[src/rtl/icache_line_fill.sv]
// Line-fill engine behind the instruction cache: on a miss it acquires the memory bus, bursts
// an aligned line from memory and replays each word as a fill write. Option: ICACHE_CRITICAL_WORD_FIRST_EN.
`timescale 1ns/1ps

module icache_line_fill #(
   parameter int unsigned PADD_SIZE  = 24,
   parameter int unsigned DATA_SIZE  = 32,
   parameter int unsigned CMD_SIZE   = 3,
   parameter int unsigned BURST_LEN  = 4,
   parameter int unsigned BURST_LOG2 = 2,
   parameter int unsigned TIMEOUT    = 255,
   parameter int unsigned TIMER_W    = 8
) (
   input  logic                 clk0,
   input  logic                 reset,
   input  logic                 miss_req,
   input  logic [PADD_SIZE-1:0] miss_addr,
   input  logic                 bus_grant,
   output logic                 bus_request,
   output logic [PADD_SIZE-1:0] mem_addr,
   output logic [CMD_SIZE-1:0]  mem_cmd,
   input  logic [DATA_SIZE-1:0] mem_datain,
   input  logic                 mem_ready,
   output logic                 fill_valid,
   output logic [PADD_SIZE-1:0] fill_addr,
   output logic [CMD_SIZE-1:0]  fill_cmd,
   output logic [DATA_SIZE-1:0] fill_data,
   output logic                 busy,
   output logic                 timeout_err
);

   localparam logic [CMD_SIZE-1:0]   CMD_IDLE   = CMD_SIZE'(0);
   localparam logic [CMD_SIZE-1:0]   CMD_READ   = CMD_SIZE'(1);
   localparam logic [CMD_SIZE-1:0]   CMD_WRITE  = CMD_SIZE'(2);
   localparam logic [PADD_SIZE-1:0]  LINE_MASK  = ~PADD_SIZE'(BURST_LEN - 1);
   localparam logic [TIMER_W-1:0]    TIMER_LAST = TIMER_W'(TIMEOUT - 1);
   localparam logic [BURST_LOG2-1:0] COUNT_LAST = BURST_LOG2'(BURST_LEN - 1);

   typedef enum logic [2:0] {
      S_IDLE,
      S_REQ,
      S_RD,
      S_FILL,
      S_DONE,
      S_ERR
   } state_t;

   state_t                state;
   logic [PADD_SIZE-1:0]  base;
   logic [BURST_LOG2-1:0] count;
   logic [BURST_LOG2-1:0] count_nxt;
   logic [TIMER_W-1:0]    timer;
   logic                  last_word;
`ifdef ICACHE_CRITICAL_WORD_FIRST_EN
   logic [BURST_LOG2-1:0] start_off;
`endif

   function automatic logic [PADD_SIZE-1:0] word_addr(input logic [PADD_SIZE-1:0] b,
                                                      input logic [BURST_LOG2-1:0] c);
      return b | PADD_SIZE'(c);
   endfunction

   // The burst ends once every word of the line has been filled exactly once.
   always_comb begin
      count_nxt = count + BURST_LOG2'(1);
`ifdef ICACHE_CRITICAL_WORD_FIRST_EN
      last_word = (count_nxt == start_off);
`else
      last_word = (count == COUNT_LAST);
`endif
   end

   always_ff @(posedge clk0 or posedge reset) begin
      if (reset) begin
         state       <= S_IDLE;
         base        <= '0;
         count       <= '0;
         timer       <= '0;
`ifdef ICACHE_CRITICAL_WORD_FIRST_EN
         start_off   <= '0;
`endif
         bus_request <= 1'b0;
         mem_addr    <= '0;
         mem_cmd     <= CMD_IDLE;
         fill_valid  <= 1'b0;
         fill_addr   <= '0;
         fill_cmd    <= CMD_IDLE;
         fill_data   <= '0;
         busy        <= 1'b0;
         timeout_err <= 1'b0;
      end else begin
         fill_valid  <= 1'b0;
         fill_cmd    <= CMD_IDLE;
         timeout_err <= 1'b0;
         mem_cmd     <= CMD_IDLE;
         mem_addr    <= '0;

         case (state)
            S_IDLE: begin
               if (miss_req) begin
                  base        <= miss_addr & LINE_MASK;
`ifdef ICACHE_CRITICAL_WORD_FIRST_EN
                  count       <= miss_addr[BURST_LOG2-1:0];
                  start_off   <= miss_addr[BURST_LOG2-1:0];
`else
                  count       <= '0;
`endif
                  timer       <= '0;
                  state       <= S_REQ;
                  bus_request <= 1'b1;
                  busy        <= 1'b1;
               end
            end

            S_REQ: begin
               timer <= '0;
               if (bus_grant) begin
                  state    <= S_RD;
                  mem_cmd  <= CMD_READ;
                  mem_addr <= word_addr(base, count);
               end
            end

            // Data beats grant loss, which beats the timeout.
            S_RD: begin
               if (mem_ready) begin
                  fill_data  <= mem_datain;
                  timer      <= '0;
                  state      <= S_FILL;
                  fill_valid <= 1'b1;
                  fill_cmd   <= CMD_WRITE;
                  fill_addr  <= word_addr(base, count);
               end else if (!bus_grant) begin
                  timer <= '0;
                  state <= S_REQ;
               end else if (timer == TIMER_LAST) begin
                  timer       <= '0;
                  state       <= S_ERR;
                  timeout_err <= 1'b1;
                  bus_request <= 1'b0;
               end else begin
                  timer    <= timer + TIMER_W'(1);
                  mem_cmd  <= CMD_READ;
                  mem_addr <= word_addr(base, count);
               end
            end

            S_FILL: begin
               if (last_word) begin
                  state       <= S_DONE;
                  bus_request <= 1'b0;
               end else begin
                  count    <= count_nxt;
                  state    <= S_RD;
                  mem_cmd  <= CMD_READ;
                  mem_addr <= word_addr(base, count_nxt);
               end
            end

            S_DONE: begin
               state <= S_IDLE;
               busy  <= 1'b0;
            end

            S_ERR: begin
               state <= S_IDLE;
               busy  <= 1'b0;
            end

            default: begin
               state       <= S_IDLE;
               bus_request <= 1'b0;
               busy        <= 1'b0;
            end
         endcase
      end
   end

endmodule

[config.mk]
export PLATFORM = ihp-sg13g2
export DESIGN_NAME = icache_line_fill
export DESIGN_NICKNAME = d
export VERILOG_FILES = /design/src/rtl/icache_line_fill.sv
export SDC_FILE = /design/constraint.sdc
export NUM_CORES = 1
export LEC_CHECK = 0
export BUFFER_PORTS_ARGS = -buffer_cell sg13g2_buf_2
export CORE_MARGIN = 35
export CORE_UTILIZATION = 55
export CTS_BUF_LIST = sg13g2_buf_4 sg13g2_buf_8
export CTS_CLUSTER_DIAMETER = 200
export DETAILED_ROUTE_END_ITERATION = 16
export HOLD_SLACK_MARGIN = 0.03
export PLACE_DENSITY = 0.84
export SETUP_SLACK_MARGIN = 0.2
export SLEW_MARGIN = 20
export SYNTH_ARGS = -nofsm -noshare
export SYNTH_HDL_FRONTEND = slang
export SYNTH_SLANG_ARGS = --single-unit
[constraint.sdc]
create_clock -name clk0 -period 7.1 [get_ports clk0]
set_input_delay 1.065 -clock clk0 [delete_from_list [all_inputs] [get_ports clk0]]
set_output_delay 1.065 -clock clk0 [all_outputs]
set_load 0.01 [all_outputs]
==> results.cfg, run 1 <==
[run_status]
status = finished, violations left
violations = max-fanout violations

[floorplanning]
row_count = 32
start_util = 0.5740
die_y_microns = 196.0
nWellTaps = 0
dieArea_sq_um = 38410
dieWidth_microns = 196.0
ios = 151
fp.coreArea_sq_um = 15210

[worst_setup_path]
r2r_setup_slack_ns = 5.12
startpoint_type = primary input
slowest_delay_ns = 0.41
required_ns = 7.40
crit_path_start = mem_ready
r2r-start = timer[1]$_DFFE_PP0P_
regToRegEndpoint = mem_addr[11]$_DFF_PP0_
crit_slowest_cell = nor2b_1
critical_path_class = primary input to flop
cp.arrival_ns = 2.45
rr_worst_depth = 6
crit_path_max_fanout = 8
worst_setup_path_end_kind = flop
path_cells = buf_2 > nor2b_1 > nor2b_1 > buf_1 > buf_1 > mux2_1

[clock_tree]
cts.sinks = 120
cts_setup_buffers = 0
cts_tree = built
htree_levels = 5
cts-root-buf = buf_4
postCtsHoldBufs = 0
path_clk_slew_ns = 0.04
clk_latency_ns = 0.43
cts_inserted_buffers = 49
cts_resized = 0
cts_buffer_depth = 3

[sta]
finalHoldViolCount = 0
finClkSkew_ns = 0.01118
setup_ws_ns = 4.956
period_share = 0.3020
grt_setup_unrepaired = false
fmax_mhz = 466.3
slew_violations = 0
tns_ns = 0
worstMarginPinSlew_ns = 0.4674
post-route-min-period_ns = 2.144
setup_viol = 0
drv_fanout = 1
slew_headroom = 0.8136

[global_route]
grt_start_max_net_pins = 17
grt_pass1_vias = 3578
grt_use_total = 0.06638
grt_pass1_wl_microns = 28200
antenna_found_initial = 0
gr-total-overflow = 0

[routing]
via_per_inst = 5.820
first_iter_violations = 204
wl_per_cell_microns = 34.17
totalWireLength_microns = 19410
ant_nets = 0
drc = 0
vias = 3306
drtPass1Iterations = 4

[power]
power.density_nw_per_um2 = 233.9
vdd_ir_drop_max_uv = 3021
leakage_nw = 355.2

[placed_design]
dpl.hpwl_microns = 15190
place_congestion = 0.6136
dp_cells = 511
portBuffers = 144
place_worst_setup_slack_ns = 4.493

[worst_hold_path]
whs_endpoint = mem_addr[13]$_DFF_PP0_
hp-class = flop to flop
holdPathStages = 1
min_from = base[13]$_DFFE_PP0P_

[cells_and_area]
fin_cells = 568
multiInputGateArea_sq_um = 2529
nets = 623
fill_cells = 610
regArea_sq_um = 5879
syn2layout_area_growth_pct = 25.64
drive_gt1_frac = 0.3415
antenna_cells = 0

[synthesis]
synth_cell_types = 27
syn_inst = 349
ys_seq_area_frac = 0.6733
syn_area_per_cell_sq_um = 25.02
netlist_area_sq_um = 8731
synth_ff_type = dfrbpq_1
yosysWarnings = 1
ys_seq_elements = 120

[job]
cap_violations = 0
cell usage in the layout (no fill, tap or decap):
cell      instances
nor3_2            1
nor3_1            7
nor2b_1          27
or3_1             1
tielo             4
buf_1            39
nand3_1          12
nand2b_1          8
nor2_1            6
xor2_1            1
a21oi_1           7
and2_1            1
a22oi_1           4
and4_1            2
mux2_1           79
a21o_1            3
buf_8            16
or2_1             5
dfrbpq_1        120
buf_2           144
a221oi_1          2
buf_4            33
inv_1            16
nand4_1           5
and3_1            1
nand2_1          14
nor4_1            1
o21ai_1           9
synthesized netlist by cell type, types with 2 or more instances:
master,number,area [sq um]
a221oi_1,2,29.03
nor2b_1,27,244.9
nand2b_1,8,72.58
buf_2,9,81.65
nand2_1,14,101.6
a21o_1,3,38.10
nor3_1,7,63.50
and4_1,2,29.03
dfrbpq_1,120,5879
a21oi_1,7,63.50
inv_1,8,43.55
nand4_1,5,54.43
mux2_1,79,1433
o21ai_1,9,81.65
nor2_1,6,43.55
buf_8,5,117.9
or2_1,5,45.36
buf_1,10,72.58
a22oi_1,4,43.39
nand3_1,12,108.9
per-layer routing:
layer   vias up  global-route usage  wire [microns]
Metal4        0                   0             323
Metal5        -                   0               0
Metal2     1507              0.1610           10120
Metal3       64              0.1092            8969
Metal1     1735                   -               -
report_power, final:
group	internal [mW]	switching, mW
clock	0.337	0.199
sequential	1.33	0.101
combinational	0.325	0.275
total	1.99	0.575
per-stage QoR:
stage               power (mW)  hold WS [ns]    util  instance area [sq um]
global placement         2.023        0.2753  0.6620                  10070
CTS                      2.589        0.2895  0.7211                  10970
global route             2.685        0.2948  0.7211                  10970
detailed placement       2.050        0.2777  0.6620                  10070
finish                   2.566        0.2880  0.7211                  10970
floorplan                1.779        0.2659       -                   8753
worst max path at each step:
stage | slack [ns] | end
2_1_floorplan | 3.77 | base[10]$_DFFE_PP0P_
3_3_place_gp | 4.55 | fill_addr[23]$_DFFE_PP0P_
4_1_cts | 4.93 | fill_data[24]$_DFFE_PP0P_
5_1_grt | 4.87 | fill_data[21]$_DFFE_PP0P_
6_report | 4.96 | fill_data[21]$_DFFE_PP0P_
3_5_place_dp | 4.49 | fill_addr[20]$_DFFE_PP0P_
kinds of logic (layout without fill, tap and decap cells):
| family | count (synthesis) | in the layout | synth area share |
|---|---|---|---|
| multiplexers | 79 | 79 | 0.1642 |
| other | 1 | 4 | 0.0008313 |
| buffers and inverters | 32 | 248 | 0.03616 |
| flip-flops | 120 | 120 | 0.6733 |
| XOR/XNOR | 1 | 1 | 0.001663 |
| AO/OA/AOI/OAI | 25 | 25 | 0.02928 |
| AND/OR/NAND/NOR | 91 | 91 | 0.09456 |
worst max-delay path: cells and delay by family:
kind / cells / cell delay (ns)
muxes: 1 / 0.22
buffers and inverters: 3 / 0.62
and+or+nand+nor: 2 / 0.53
cell type report:
type,count,share of cell area
clock buffers,49,0.07807
clock inverters,8,0.003970
inverters,8,0.003970
multi-input cells,196,0.2306
flip-flops and latches,120,0.5359
tie cells,4,0.002646
repair buffers,183,0.1449
flip-flops by register name, summed over array words and instances (netlist names), 2 cells and up:
| register | cells |
|---|---|
| base | 22 |
| count | 2 |
| fill_addr | 24 |
| fill_data | 32 |
| mem_addr | 24 |
| state | 3 |
| timer | 8 |
(Power assumes the default switching activity.)
==> run 2: changes to the inputs <==
Settings changed: CORE_UTILIZATION 55 to 53, PLACE_DENSITY 0.84 to 0.81.
Clock period 7.1 ns to 2.2 ns, I/O delays scaled along.
==> results.cfg, run 2 (synthesis results as in run 1) <==
[cells_and_area]
regArea_sq_um = 5879
syn2layout_area_growth_pct = 26.12
top_regs = fill_data (32), fill_addr (24), mem_addr (24)
largest_reg_flops = 32
drive_gt1_frac = 0.3514
post-route-util = 0.6888
antenna_cells = 0
fill_cells = 697
top_register = fill_data
layout_common_cells = buf_2, dfrbpq_1, mux2_1, buf_1, buf_4
multiInputGateArea_sq_um = 2529
mostFrequentLayoutCell = buf_2
nets = 627

[worst_setup_path]
crit_slowest_cell = a221oi_1
required_ns = 2.49
worst_setup_path_end_kind = flop
rr_worst_depth = 5
r2r_setup_slack_ns = 0.64
critical_path_class = flop to flop
r2r-start = timer[1]$_DFFE_PP0P_
crit_path_max_fanout = 8
regToRegEndpoint = mem_addr[13]$_DFF_PP0_
startpoint_type = flop
crit_family = compound AO/OA/AOI/OAI gates
slowest_delay_ns = 0.50
worst-path-buf-inv = 1
cp.arrival_ns = 1.85
path_cells = and4_1 > nand4_1 > a221oi_1 > buf_1 > nor2b_1

[floorplanning]
dieWidth_microns = 198.4
fp.coreArea_sq_um = 15990
dieArea_sq_um = 39340
die_y_microns = 198.4
nWellTaps = 0
ios = 151
row_count = 33
start_util = 0.5461

[power]
vdd_ir_drop_max_uv = 6314
seqPwrFrac = 0.557
p_switching_mw = 1.854
clkPwrFrac = 0.207
p_int_mw = 6.430
power.density_nw_per_um2 = 752.4
p_comb_frac = 0.236
swShare = 0.2238
leakage_nw = 397.0

[clock_tree]
clk_latency_ns = 0.42
path_clk_slew_ns = 0.03
cts_tree = built
cts_buffer_depth = 3
postCtsHoldBufs = 0
cts.sinks = 120
cts-root-buf = buf_4
cts_inserted_buffers = 49
cts_resized = 0
cts_setup_buffers = 0
htree_levels = 5

[routing]
wl_metal2_microns = 10270
metal4_length_microns = 257
wl_per_cell_microns = 34.11
via_per_inst = 5.764
vias = 3297
drc = 0
first_iter_violations = 171
totalWireLength_microns = 19510
dr_wl_metal3_microns = 8988
ant_nets = 0
drtPass1Iterations = 4

[worst_hold_path]
hp-class = primary input to flop
whs_endpoint = fill_data[3]$_DFFE_PP0P_
holdPathStages = 2
min_from = mem_datain[3]

[sta]
period_share = 0.7089
timing.hold.ws_ns = 0.1036
setup_viol = 0
tns_ns = 0
grt_setup_unrepaired = false
slew_violations = 0
post-route-min-period_ns = 1.560
worstMarginPinSlew_ns = 0.5424
slew_headroom = 0.7837
finClkSkew_ns = 0.008823
drv_fanout = 1
finalHoldViolCount = 0
fmax_mhz = 641.2

[global_route]
gr-total-overflow = 0
grt_util_metal2 = 0.1570
grt_use_total = 0.06520
grt.busiest_layer = Metal2
grt_start_max_net_pins = 17
grt_pass1_wl_microns = 28090
metal4_usage = 0.0007757
antenna_found_initial = 0
grtUsagemetal3 = 0.1079
grt_pass1_vias = 3529

[job]
cap_violations = 0

[placed_design]
dpl.hpwl_microns = 15460
place_congestion = 0.5963
portBuffers = 144

[run_status]
status = finished, violations left
violations = max-fanout violations
## run 2: changes by cell type in the layout (fill, tap and decap cells not counted)
cell,before,now
inv_2,0,1
inv_1,16,15
buf_2,144,150
buf_1,39,37
## run 2: final cells by class
cell class,count,share of cell area
Multi-Input combinational cell,196,0.2297
Sequential cell,120,0.5339
Inverter,8,0.004119
Tie cell,4,0.002636
Timing Repair Buffer,187,0.1480
Clock inverter,8,0.003955
Clock buffer,49,0.07777
## run 2: power groups by stage
stage / Sequential, mW / Combinational, mW / Clock, mW
final: 4.61 / 1.96 / 1.72
after floorplan: 4.71 / 1.01 / 0
after detailed placement: 4.65 / 1.99 / 0
after CTS: 4.62 / 2.01 / 1.74
after global routing: 4.69 / 2.13 / 1.86
after global placement: 4.61 / 1.94 / 0
## run 2: worst reg2reg max path: cells and delay by family, from the launching register on
family                 cells  stage delay (ns)
DFF                        1             0.24
and+or+nand+nor            3             0.43
buffers and inverters      1             0.27
AOI/OAI and AO/OA          1             0.50
## run 2: worst max path at each step
stage                         startpoint                        end  slack, ns  cells past startpoint
detailed placement             mem_ready  fill_data[11]$_DFFE_PP0P_       0.61                      6
global placement               mem_ready   fill_addr[0]$_DFFE_PP0P_       0.61                      6
floorplan                          reset       base[10]$_DFFE_PP0P_       0.61                      1
finish              timer[1]$_DFFE_PP0P_     mem_addr[13]$_DFF_PP0_       0.64                      5
global route        timer[1]$_DFFE_PP0P_     mem_addr[19]$_DFF_PP0_       0.47                      5
CTS                 timer[1]$_DFFE_PP0P_     mem_addr[13]$_DFF_PP0_       0.63                      5
## run 2: layer usage
metal / vias to the layer above / part of all wire
Metal1: 1739 / -
Metal2: 1513 / 0.53
Metal3: 45 / 0.46
Metal4: 0 / 0.013
Metal5: - / 0
## run 2: through the flow
stage	total power, mW	instances	setup slack [ns]	area [sq um]
4_1_cts	8.366	572	0.6313	11010
3_5_place_dp	6.634	515	0.6150	10110
6_report	8.285	572	0.6403	11010
5_1_grt	8.683	572	0.4684	11010
3_3_place_gp	6.543	515	0.6115	10110
2_1_floorplan	5.726	352	0.6097	8754
==> run 3: changes to the inputs <==
Clock period 2.2 ns to 1.45 ns, I/O delays scaled along.
==> results.cfg, run 3 (synthesis results as in run 1) <==
[worst_setup_path]
worst_setup_path_end_kind = flop
r2r-start = state[1]$_DFFE_PP0P_
r2r_setup_slack_ns = 0.25
regToRegEndpoint = timer[5]$_DFFE_PP0P_
startpoint_type = flop
required_ns = 1.74
cp.arrival_ns = 1.49
critical_path_class = flop to flop
crit_path_max_fanout = 7
rr_worst_depth = 6

[clock_tree]
cts_inserted_buffers = 49
cts.sinks = 120
clk_latency_ns = 0.42
cts_buffer_depth = 3
path_clk_slew_ns = 0.04
cts-root-buf = buf_4
cts_tree = built
htree_levels = 5

[routing]
ant_nets = 0
drc = 0
first_iter_violations = 205
via_per_inst = 5.719
drtPass1Iterations = 4
wl_per_cell_microns = 34.67
vias = 3660
totalWireLength_microns = 22190

[worst_hold_path]
hp-class = primary input to flop
holdPathStages = 4
min_from = miss_req
whs_endpoint = state[0]$_DFFE_PP0P_

[global_route]
grt_pass1_vias = 3908
grt_pass1_wl_microns = 31820
gr-total-overflow = 0
grt_start_max_net_pins = 17
grt_use_total = 0.07365
antenna_found_initial = 0

[sta]
post-route-min-period_ns = 1.199
setup_ws_ns = 0.2511
slew_violations = 0
grt_setup_unrepaired = true
drv_fanout = 1
fmax_mhz = 834.1
slew_headroom = 0.9057
setup_viol = 0
worstMarginPinSlew_ns = 0.2365
tns_ns = 0
period_share = 0.8268
finalHoldViolCount = 0
finClkSkew_ns = 0.006525

[cells_and_area]
antenna_cells = 0
largest_reg_flops = 32
drive_gt1_frac = 0.3391
nets = 695
mostFrequentLayoutCell = buf_2
syn2layout_area_growth_pct = 38.90
fill_cells = 609
top_regs = fill_data (32), fill_addr (24), mem_addr (24)
top_register = fill_data
fin_area_sq_um = 12130
layout_common_cells = buf_2, dfrbpq_1, mux2_1, dlygate4sd3_1, buf_1

[placed_design]
place_congestion = 0.5897
post_dp_cell_area_sq_um = 10240
portBuffers = 144
place_worst_setup_slack_ns = 0.1235
dpl.hpwl_microns = 15440

[floorplanning]
start_util = 0.5461
die_y_microns = 198.4
ios = 151
row_count = 33
dieWidth_microns = 198.4
fp.coreArea_sq_um = 15990
nWellTaps = 0
dieArea_sq_um = 39340

[job]
cap_violations = 0

[power]
vdd_ir_drop_max_uv = 6296
power.density_nw_per_um2 = 1067
leakage_nw = 356.1
power.total_mw = 12.94

[run_status]
violations = max-fanout violations
status = finished, violations left
[run 3: per-layer routing]
metal	wire length (microns)	vias to the layer above	share of wire	track usage
Metal3	9511	37	0.43	0.1112
Metal2	12500	1744	0.56	0.1918
Metal1	-	1879	-	-
Metal5	0	-	0	0
Metal4	174	0	0.0078	0
[run 3: how the worst max path moves through the flow]
stage                               startpoint                         to
after floorplan           timer[1]$_DFFE_PP0P_     mem_addr[11]$_DFF_PP0_
after global placement               mem_ready  fill_addr[23]$_DFFE_PP0P_
after detailed placement                 reset       count[1]$_DFFE_PP0P_
after CTS                 state[0]$_DFFE_PP0P_       base[11]$_DFFE_PP0P_
after global routing      timer[5]$_DFFE_PP0P_      mem_addr[3]$_DFF_PP0_
final                     state[1]$_DFFE_PP0P_       timer[5]$_DFFE_PP0P_
[run 3: cell type report]
class                           instances  area [sq um]  share of cell area
Multi-Input combinational cell        196          2542              0.2096
Clock inverter                          8         43.55            0.003591
Sequential cell                       120          5884              0.4852
Timing Repair Buffer                  255          2723              0.2246
Clock buffer                           49         856.4             0.07062
Inverter                                8         48.99            0.004040
Tie cell                                4         29.03            0.002394
[run 3: stage by stage]
stage | cells | utilization | hold WS, ns
after floorplan | 352 | - | 0.2659
after global placement | 523 | 0.6397 | 0.2762
after detailed placement | 525 | 0.6406 | 0.2770
after CTS | 639 | 0.7549 | 0.1049
after global routing | 640 | 0.7586 | 0.1079
final | 640 | 0.7586 | 0.1155
[run 3: power by group]
| part | internal [mW] | switching, mW |
|---|---|---|
| sequential | 6.50 | 0.518 |
| combinational | 1.79 | 1.47 |
| clock | 1.65 | 0.999 |
| total | 9.95 | 2.99 |
[run 3: critical path: stages (launching register included)]
cell      delay [ns]
dfrbpq_1        0.24
nand2b_2        0.13
nor3_2          0.13
buf_1           0.17
buf_1           0.19
nand4_1         0.15
nand3_1         0.07
[run 3: what timing repair did]
action                                  4_1_cts  5_1_grt
endpoints found under the setup margin       37       45
hold endpoints to repair                     58        0
gates resized for setup                       2       14
setup buffers                                 1        1
pin swaps                                     0        2
hold buffers                                 56        0
